File: config.mk
export PLATFORM = ihp-sg13g2
export DESIGN_NAME = dual_port_ram_param
export DESIGN_NICKNAME = d
export VERILOG_FILES = /design/src/rtl/dual_port_ram_param.sv
export SDC_FILE = /design/constraint.sdc
export NUM_CORES = 1
export LEC_CHECK = 0
export BUFFER_PORTS_ARGS = -buffer_cell sg13g2_buf_2
export CAP_MARGIN = 20
export CORE_MARGIN = 20
export CORE_UTILIZATION = 45
export CTS_CLUSTER_SIZE = 8
export DETAILED_ROUTE_END_ITERATION = 8
export HOLD_SLACK_MARGIN = 0.1
export SLEW_MARGIN = 20
export SYNTH_ARGS = -nofsm -noshare
export SYNTH_HDL_FRONTEND = slang
export SYNTH_SLANG_ARGS = --single-unit
File: constraint.sdc
create_clock -name clk -period 1.8 [get_ports clk]
set_input_delay 0.09 -clock clk [delete_from_list [all_inputs] [get_ports clk]]
set_output_delay 0.09 -clock clk [all_outputs]
set_load 0.1 [all_outputs]
File: src/rtl/dual_port_ram_param.sv
// dual_port_ram_param: single-clock true dual-port RAM with per-byte write
// enables, selectable same-port read-during-write mode, write-write collision
// resolution (port A wins on overlapping bytes) and a post-reset clear
// sequencer that zeroes every word before the ports are accepted.
//
// Ports:
//   clk, rst_n          clock, asynchronous active-low reset
//   init_done           1 once the clear sequence has finished
//   a_en/a_we/a_be      port A enable, write, byte enables
//   a_addr/a_din        port A word address, write data
//   a_dout              port A registered read data
//   b_*                 identical set for port B
//   coll                registered write-write collision pulse
//
// Optional build macro: DPRAM_OUT_REG_EN adds an output register stage on
// a_dout/b_dout (read latency 2) and delays coll by the same cycle.
module dual_port_ram_param #(
    parameter int unsigned DATA_W    = 16,
    parameter int unsigned ADDR_W    = 4,
    parameter int unsigned READ_MODE = 0
) (
    input  logic                  clk,
    input  logic                  rst_n,
    output logic                  init_done,
    input  logic                  a_en,
    input  logic                  a_we,
    input  logic [DATA_W/8-1:0]   a_be,
    input  logic [ADDR_W-1:0]     a_addr,
    input  logic [DATA_W-1:0]     a_din,
    output logic [DATA_W-1:0]     a_dout,
    input  logic                  b_en,
    input  logic                  b_we,
    input  logic [DATA_W/8-1:0]   b_be,
    input  logic [ADDR_W-1:0]     b_addr,
    input  logic [DATA_W-1:0]     b_din,
    output logic [DATA_W-1:0]     b_dout,
    output logic                  coll
);

    localparam int unsigned BE_W  = DATA_W / 8;
    localparam int unsigned DEPTH = 1 << ADDR_W;
    localparam logic [ADDR_W-1:0] CNT_LAST = ADDR_W'(DEPTH - 1);

    typedef enum logic {
        ST_INIT  = 1'b0,
        ST_READY = 1'b1
    } state_e;

    state_e              state_q;
    logic [ADDR_W-1:0]   cnt_q;
    logic                init_done_q;
    logic [DATA_W-1:0]   mem [DEPTH];

    logic                rdy_c;
    logic                a_wr_c;
    logic                b_wr_c;
    logic [DATA_W-1:0]   a_rd_c;
    logic [DATA_W-1:0]   b_rd_c;

    logic [DATA_W-1:0]   a_dout_q;
    logic [DATA_W-1:0]   b_dout_q;
    logic                coll_q;

    // Clear sequencer: one word per cycle, then READY until next reset.
    always_ff @(posedge clk or negedge rst_n) begin
        if (!rst_n) begin
            state_q     <= ST_INIT;
            cnt_q       <= '0;
            init_done_q <= 1'b0;
        end else begin
            case (state_q)
                ST_INIT: begin
                    if (cnt_q == CNT_LAST) begin
                        state_q     <= ST_READY;
                        init_done_q <= 1'b1;
                    end else begin
                        cnt_q <= cnt_q + ADDR_W'(1);
                    end
                end
                ST_READY: begin
                    state_q <= ST_READY;
                end
                default: begin
                    state_q <= ST_INIT;
                end
            endcase
        end
    end

    // Port qualification and same-port read data (write-first merges own bytes).
    always_comb begin
        rdy_c  = (state_q == ST_READY);
        a_wr_c = rdy_c & a_en & a_we;
        b_wr_c = rdy_c & b_en & b_we;
        a_rd_c = mem[a_addr];
        b_rd_c = mem[b_addr];
        if (READ_MODE == 1) begin
            for (int i = 0; i < BE_W; i++) begin
                if (a_we && a_be[i]) a_rd_c[8*i +: 8] = a_din[8*i +: 8];
                if (b_we && b_be[i]) b_rd_c[8*i +: 8] = b_din[8*i +: 8];
            end
        end
    end

    // Storage: B bytes are written first so that A overrides overlapping bytes.
    always_ff @(posedge clk) begin
        if (state_q == ST_INIT) begin
            mem[cnt_q] <= '0;
        end else begin
            for (int i = 0; i < BE_W; i++) begin
                if (b_wr_c && b_be[i]) mem[b_addr][8*i +: 8] <= b_din[8*i +: 8];
                if (a_wr_c && a_be[i]) mem[a_addr][8*i +: 8] <= a_din[8*i +: 8];
            end
        end
    end

    // Read registers and collision flag; all frozen at 0 during the clear.
    always_ff @(posedge clk or negedge rst_n) begin
        if (!rst_n) begin
            a_dout_q <= '0;
            b_dout_q <= '0;
            coll_q   <= 1'b0;
        end else if (rdy_c) begin
            if (a_en) a_dout_q <= a_rd_c;
            if (b_en) b_dout_q <= b_rd_c;
            coll_q <= a_wr_c & b_wr_c & (a_addr == b_addr) & (|(a_be & b_be));
        end
    end

`ifdef DPRAM_OUT_REG_EN
    logic [DATA_W-1:0] a_dout_q2;
    logic [DATA_W-1:0] b_dout_q2;
    logic              coll_q2;

    // Extra output stage; coll is delayed alongside so it stays aligned with dout.
    always_ff @(posedge clk or negedge rst_n) begin
        if (!rst_n) begin
            a_dout_q2 <= '0;
            b_dout_q2 <= '0;
            coll_q2   <= 1'b0;
        end else if (rdy_c) begin
            a_dout_q2 <= a_dout_q;
            b_dout_q2 <= b_dout_q;
            coll_q2   <= coll_q;
        end
    end

    assign a_dout = a_dout_q2;
    assign b_dout = b_dout_q2;
    assign coll   = coll_q2;
`else
    assign a_dout = a_dout_q;
    assign b_dout = b_dout_q;
    assign coll   = coll_q;
`endif

    assign init_done = init_done_q;

endmodule

==> flow_summary.yaml, run 1 <==
status:
  outcome: "complete, no violations"
worst_setup_path:
  r2r-start: "rdy_c"
  critical_path.startpoint: "rdy_c"
  arrival_ps: 1740
  worstSetupEndpointType: "flop"
  start_kind: "flop"
  cp_max_fo: 8
  worstPathRequired_ps: 1950
  path_class: "reg2reg"
final_layout:
  final_area_mm2: 0.0405
  layout-drive-gt1-share_pct: 11.1
  diodes: 0
  final_cell_mix: "mux2_1, dfrbpq_1, tiehi"
  syn_to_final_growth_pct: 8.30
  fin_util_pct: 49.6
  fin_nets: 2454
  mostFrequentLayoutCell: "mux2_1"
floorplanning:
  initial_utilization_pct: 45.8
  pin_count: 84
  die_w_um: 328
  die_area_mm2: 0.108
  die_h_um: 328
  core-area_mm2: 0.0816
  fp-row-count: 75
  n_tap_cell: 0
logic_synthesis:
  synth-seq-cells: 295
  ys_warn_count: 1
  synth_area_per_cell_um2: 18.6
  synth_area_mm2: 0.0374
  synth.yosys.seq_area_share_pct: 38.6
  netlist_top_cells_area: "dfrbpq_1, mux2_1, buf_8"
  synth_cell_type_count: 39
  synth_top_area_share_pct: 38.6
  synth_top_area_cell: "dfrbpq_1"
  postSynthCellCount: 2009
timing:
  setup_slack_ps: 211
  setup_tns_ps: 0
  rsz0062_at_grt: "false"
  drv_fanout: 0
  drv_slew: 0
  tightestPinTransition_ps: 650
  layout_worst_path_cycle_share_pct: 88.3
  setup_viol: 0
  fin_crit_ps: 1590
  fin_skew_ps: 6.18
  hold_viol: 0
  fmax_ghz: 0.629
  whs_ps: 149
  max_slew_margin_pct: 74.1
run:
  maxCapViolations: 0
cts:
  cts_max_path_buffers: 3
  clk_latency_ps: 270
  tritoncts: "built"
  tritoncts.num_buffers: 46
  cts.clk_slew.worst_paths_ps: 30
  clock_sinks: 295
  ctsHtreeMaxLevel: 3
  cts_root_buffer: "buf_16"
  postCtsSetupBuffers: 0
place:
  placed_area_mm2: 0.0381
  dp_slack_ps: 207
  hpwl_mm: 70.7
  gp_congestion: 0.543
  portBuffers: 83
worst_hold_path:
  hold_path.class: "in2reg"
  hp-start: "b_addr[3]"
detailed_routing:
  drtIter0Drc: 1007
  ant_nets: 0
  wl_mm: 89.8
  dr.pass1.iters: 5
  vias: 15843
  route.detailed.drc: 0
  wire_per_inst_um: 37.3
  viasPerCell: 6.58
power_and_ir_drop:
  ir_drop_v: 0.0211
  leakage_nw: 2820
  p_per_area_mw_per_mm2: 432
global_routing:
  grt_usage_pct: 10.7
  grt_max_degree: 9
  grt_pass1_vias: 16445
  grt.overflow.total: 0
  grt_pass1_wl_mm: 129
  antenna_found_initial: 0
## timing repair
action / 4_1_cts / 5_1_grt
resized for setup: 0 / 0
hold endpoints to repair: 16 / 3
hold buffers: 11 / 2
## cell families (layout without fill, tap and decap cells)
kind of cell	after synthesis	in the layout	synth area share, %
compound gates	389	389	10.3
xor+xnor	4	4	0.155
buf+inv	281	423	11.0
flops	295	295	38.6
mux	552	552	27.3
other cells	1	256	0.0194
simple gates	487	487	12.7
## registers in the layout, summed over array words and instances (netlist names)
signal	count
rdy_c	1
a_dout	16
mem	256
coll	1
init_done	1
cnt_q	4
b_dout	16
## synthesized netlist by cell type
cell      number
and4_1         2
mux2_1       542
nor2_2        34
a221oi_1      29
nand3_1       26
inv_4          1
nor4_2         1
mux4_1        10
inv_1          8
nand2_2        9
buf_8         97
tiehi          1
nand2_1       18
a21oi_1       38
dfrbpq_1     295
nor3_1         6
nand3b_1      14
xor2_1         1
and2_1        12
or2_2          4
buf_1         61
or2_1         15
buf_4         45
a22oi_1       91
or4_1          2
nand4_1       11
buf_2         67
nor2b_1       29
o21ai_1      230
nor2b_2        3
and2_2        10
inv_2          1
nand2b_1     218
buf_16         1
nor4_1         1
xnor2_1        3
nor2_1        43
a21o_1         1
nor3_2        29
## per-layer routing
layer / GRT usage (%) / vias up / wire [um]
Metal5: 0.114 / - / 492
Metal2: 22.5 / 7476 / 40400
Metal1: - / 7866 / -
Metal3: 20.1 / 469 / 46000
Metal4: 0.194 / 32 / 2960
## report_power, final
group	total, mW	switching [mW]	internal, mW
logic	1.93	1.18	0.747
registers	9.59	0.233	9.35
clock network	6.00	2.04	3.96
total	17.5	3.45	14.1
## per-stage QoR
| step | cells | total power, mW |
|---|---|---|
| 2_1_floorplan | 2264 | 11.1 |
| 3_3_place_gp | 2343 | 11.5 |
| 3_5_place_dp | 2343 | 11.5 |
| 4_1_cts | 2404 | 17.5 |
| 5_1_grt | 2406 | 17.9 |
| 6_report | 2406 | 17.5 |
## worst paths after layout
kind	end	depth (start not counted)	slack, ps
worst max-delay path	mem[10][7]	5	210
worst min-delay path	b_dout[7]	4	150
worst max register to register	mem[10][7]	5	210
worst min register to register	b_dout[8]	2	300
max in group asynchronous	b_dout[4]	3	1120
min in group asynchronous	a_dout[4]	1	170
## final cells by class
cell class / count / area [um2]
Sequential cell: 295 / 14500
Clock inverter: 1 / 5.44
Clock buffer: 49 / 2220
Multi-Input combinational cell: 1432 / 18900
Timing Repair Buffer: 363 / 3060
Tie cell: 256 / 1860
Fill cell: 4609 / 41100
Inverter: 10 / 61.7
## worst max-delay path: stages (launching register included)
cell      delay, ps
dfrbpq_1        220
nand3_1         170
or2_1           220
nor2_2          220
or2_1           390
mux2_1          240
Power figures use the tool's default switching activity.
==> run 2, diff against run 1 <==
--- a/config.mk
+++ b/config.mk
@@ -9,6 +9,7 @@
 export CAP_MARGIN = 20
 export CORE_MARGIN = 20
 export CORE_UTILIZATION = 45
+export CTS_BUF_LIST = sg13g2_buf_4 sg13g2_buf_8 sg13g2_buf_16
 export CTS_CLUSTER_SIZE = 8
 export DETAILED_ROUTE_END_ITERATION = 8
 export HOLD_SLACK_MARGIN = 0.1
==> constraint.sdc (replaced) <==
create_clock -name clk -period 1.7 [get_ports clk]
set_input_delay 0.085 -clock clk [delete_from_list [all_inputs] [get_ports clk]]
set_output_delay 0.085 -clock clk [all_outputs]
set_load 0.1 [all_outputs]
==> run 2 against run 1 <==
Total power increased by 6.2%. Critical path depth increased by 2. Largest cell class unchanged. Global-route usage increased by 0.14 points.
==> flow_summary.yaml, run 2 (synthesis gave the netlist of run 1 again) <==
cts:
  cts.clk_slew.worst_paths_ps: 30
  tritoncts: "built"
  clk_latency_ps: 280
  cts_max_path_buffers: 3
  tritoncts.num_buffers: 46
  clock_sinks: 295
  ctsHtreeMaxLevel: 3
  cts_root_buffer: "buf_16"
floorplanning:
  n_tap_cell: 0
  core-area_mm2: 0.0816
  die_area_mm2: 0.108
  fp-row-count: 75
  die_w_um: 328
  initial_utilization_pct: 45.8
  pin_count: 84
  die_h_um: 328
worst_setup_path:
  cp_max_fo: 8
  reg2regPathDepth: 6
  worstPathRequired_ps: 1850
  critical_path.startpoint: "a_we"
  start_kind: "primary input"
  arrival_ps: 1790
  path_class: "in2reg"
  r2r-start: "rdy_c"
  worstSetupEndpointType: "flop"
final_layout:
  final_area_mm2: 0.0405
  largest_reg_flops: 256
  fin_nets: 2449
  diodes: 0
  mostFrequentLayoutCell: "mux2_1"
  final_cell_mix: "mux2_1, dfrbpq_1, tiehi"
  layout-drive-gt1-share_pct: 11.8
  regMostFlops: "mem"
  syn_to_final_growth_pct: 8.23
  finalNonFillerCells: 2401
global_routing:
  grt_pass1_wl_mm: 131
  grt_usage_pct: 10.8
  antenna_found_initial: 0
  grt_max_degree: 9
  grt_pass1_vias: 16455
  grt.overflow.total: 0
timing:
  tightestPinTransition_ps: 708
  drv_fanout: 0
  rsz0062_at_grt: "false"
  setup_viol: 0
  layout_worst_path_cycle_share_pct: 96.8
  setup_tns_ps: 0
  fin_crit_ps: 1650
  whs_ps: 154
  drv_slew: 0
  hold_viol: 0
  fmax_ghz: 0.608
  fin_skew_ps: 8.82
  max_slew_margin_pct: 71.8
detailed_routing:
  wire_per_inst_um: 37.8
  metal3_length_mm: 47.3
  wl_metal4_mm: 2.87
  viasPerCell: 6.62
  drt-metal2-wl_mm: 40.5
  route.detailed.drc: 0
  drtIter0Drc: 973
  ant_nets: 0
  vias: 15884
  wl_mm: 90.8
  dr.pass1.iters: 5
status:
  outcome: "complete, no violations"
worst_hold_path:
  hold_path.class: "in2reg"
  hp-start: "a_din[1]"
  worstHoldPathCells: 3
place:
  gp_congestion: 0.509
  place_inst: 2342
  hpwl_mm: 71.7
  portBuffers: 83
  placed_area_mm2: 0.0381
power_and_ir_drop:
  ir_drop_v: 0.00737
  leakage_nw: 2820
  p_per_area_mw_per_mm2: 459
run:
  maxCapViolations: 0
## run 2: cell types whose count changed in the layout (fill, tap and decap cells not counted), sizes merged
cell	before	now
buf	399	398
dlygate4sd3	13	9
## run 2: layout make-up
type | instances | area, um2
Clock buffer | 49 | 2220
Tie cell | 256 | 1860
Multi-Input combinational cell | 1432 | 18900
Inverter | 10 | 61.7
Fill cell | 4607 | 41100
Sequential cell | 295 | 14500
Timing Repair Buffer | 358 | 3040
Clock inverter | 1 | 5.44
## run 2: power breakdown
group	internal, mW	switching, mW	total (mW)
clock	4.19	2.21	6.40
combinational	0.788	1.26	2.05
sequential	9.90	0.247	10.2
## run 2: repair_timing
action / in CTS / in global routing
resized for setup: 0 / 0
hold buffers: 9 / 0
setup buffers: 0 / 0
hold endpoints to repair: 15 / 0
## run 2: worst max-delay path, stage by stage
cell and delay [ps]:
dlygate4sd3_1 410, buf_2 120, nand3_1 70, or2_1 170, nor2_2 70, nor3_2 570
mux2_1 280
## run 2: stage by stage
stage          setup slack, ps  power [mW]  utilization [%]
2_1_floorplan              505        11.7                -
5_1_grt                   32.9        19.0             49.6
4_1_cts                    118        18.6             49.6
6_report                  55.0        18.6             49.6
3_3_place_gp               128        12.2             46.7
3_5_place_dp               104        12.2             46.7
## run 2: path summary, 6_finish.rpt
path | slack (ps) | endpoint
max | 50 | mem[9][10]
min | 150 | mem[0][1]
max reg2reg | 70 | mem[9][10]
min reg2reg | 310 | b_dout[8]
max in group asynchronous | 1050 | a_dout[10]
min in group asynchronous | 160 | b_dout[12]
## run 2: layer usage
metal   global-route usage [%]  part of all wire, %  up-vias
Metal3                    20.5                   52      439
Metal5                       0                 0.19        -
Metal4                   0.309                  3.2       17
Metal2                    22.5                   45     7571
Metal1                       -                    -     7857
==> run 3, diff against run 2 <==
--- a/config.mk
+++ b/config.mk
@@ -13,6 +13,7 @@
 export CTS_CLUSTER_SIZE = 8
 export DETAILED_ROUTE_END_ITERATION = 8
 export HOLD_SLACK_MARGIN = 0.1
+export PLACE_DENSITY = 0.58
 export SLEW_MARGIN = 20
 export SYNTH_ARGS = -nofsm -noshare
 export SYNTH_HDL_FRONTEND = slang
==> run 3 against run 2 <==
Clock power is essentially flat. Count of clock-buffer cells in the layout is the same. Wire length grew 2.0%. Combinational power is essentially flat. Largest power group unchanged.
==> flow_summary.yaml, run 3 (synthesis gave the netlist of run 1 again) <==
status:
  outcome: "complete, no violations"
final_layout:
  syn_to_final_growth_pct: 8.61
  fin_nets: 2455
  mostFrequentLayoutCell: "mux2_1"
  finalNonFillerCells: 2407
  largest_reg_flops: 256
  layout-drive-gt1-share_pct: 12.2
  diodes: 0
  final_cell_mix: "mux2_1, dfrbpq_1, tiehi"
  regMostFlops: "mem"
place:
  gp_congestion: 0.514
  portBuffers: 83
  place_inst: 2345
  hpwl_mm: 72.5
worst_hold_path:
  whs_endpoint: "mem[10][13]"
  hp-start: "a_din[13]"
  worstHoldPathCells: 3
  hold_path.class: "in2reg"
power_and_ir_drop:
  leakage_nw: 2800
  ir_drop_v: 0.0104
  p_per_area_mw_per_mm2: 459
detailed_routing:
  vias: 15617
  wl_mm: 92.7
  drt-metal2-wl_mm: 40.4
  dr.pass1.iters: 4
  drtIter0Drc: 923
  wire_per_inst_um: 38.5
  metal3_length_mm: 49.7
  ant_nets: 0
  route.detailed.drc: 0
  viasPerCell: 6.49
  wl_metal4_mm: 2.48
run:
  maxCapViolations: 0
floorplanning:
  core-area_mm2: 0.0816
  die_h_um: 328
  die_w_um: 328
  die_area_mm2: 0.108
  n_tap_cell: 0
  initial_utilization_pct: 45.8
  fp-row-count: 75
  pin_count: 84
timing:
  tightestPinTransition_ps: 627
  whs_ps: 147
  max_slew_margin_pct: 75.0
  hold_viol: 0
  fin_skew_ps: 7.33
  fmax_ghz: 0.617
  setup_tns_ps: 0
  drv_fanout: 0
  layout_worst_path_cycle_share_pct: 95.4
  setup_viol: 0
  fin_crit_ps: 1620
  rsz0062_at_grt: "false"
  drv_slew: 0
cts:
  postCtsSetupBuffers: 0
  tritoncts.num_buffers: 46
  cts.clk_slew.worst_paths_ps: 30
  cts_max_path_buffers: 3
  tritoncts: "built"
  ctsHtreeMaxLevel: 3
  cts_root_buffer: "buf_16"
  clk_latency_ps: 270
  clock_sinks: 295
worst_setup_path:
  worstSetupEndpointType: "flop"
  cp_max_fo: 8
  r2r-end: "mem[4][8]"
  reg2regPathDepth: 6
  r2r-start: "rdy_c"
  r2r_slack_ps: 80
  start_kind: "flop"
  arrival_ps: 1770
  worstPathRequired_ps: 1850
  path_class: "reg2reg"
global_routing:
  grt_pass1_vias: 16616
  grt_usage_pct: 11.1
  grt_max_degree: 9
  grt_pass1_wl_mm: 133
  antenna_found_initial: 0
  grt.overflow.total: 0
-- run 3: per-stage QoR --
stage	total power [mW]	worst slack [ps]	utilization (%)	area, um2
2_1_floorplan	11.7	505	-	39300
3_3_place_gp	12.2	77.4	46.8	38200
3_5_place_dp	12.2	69.5	46.8	38200
4_1_cts	18.6	97.9	49.8	40600
5_1_grt	19.1	13.3	49.8	40600
6_report	18.7	78.5	49.8	40600
-- run 3: worst max path at each step --
stage | from | to | slack, ps
global placement | a_addr[0] | a_dout[13] | 80
CTS | rdy_c | mem[14][9] | 100
floorplan | rdy_c | mem[8][0] | 510
finish | rdy_c | mem[4][8] | 80
global route | rdy_c | mem[4][2] | 10
detailed placement | a_addr[0] | a_dout[13] | 70
-- run 3: final cells by class --
class | count | area [um2]
inverters | 10 | 61.7
clock buffers | 49 | 2220
multi-input cells | 1432 | 18900
fillers | 4639 | 41000
clock inverters | 1 | 5.44
flip-flops and latches | 295 | 14500
tie cells | 256 | 1860
repair buffers | 364 | 3180
-- run 3: critical path, stage by stage (launching register included) --
cell and delay [ps]:
dfrbpq_1 260, buf_1 200, nor2_2 100, nand2_2 80
nor2_1 80, nor3_2 510, mux2_1 270
-- run 3: timing repair --
item | 4_1_cts | 5_1_grt
endpoints found under the setup margin | 0 | 5
resized for setup | 0 | 1
hold buffers | 11 | 1
endpoints found under the hold margin | 15 | 2
-- run 3: routing by layer --
metal	vias up	global-route usage [%]	part of all wire [%]
Metal5	-	0.0222	0.15
Metal3	381	21.8	54
Metal2	7358	22.6	44
Metal1	7869	-	-
Metal4	9	0.143	2.7
-- run 3: power breakdown --
part | internal, mW | switching [mW]
logic | 0.800 | 1.27
clock network | 4.20 | 2.23
registers | 9.90 | 0.247
total | 14.9 | 3.75
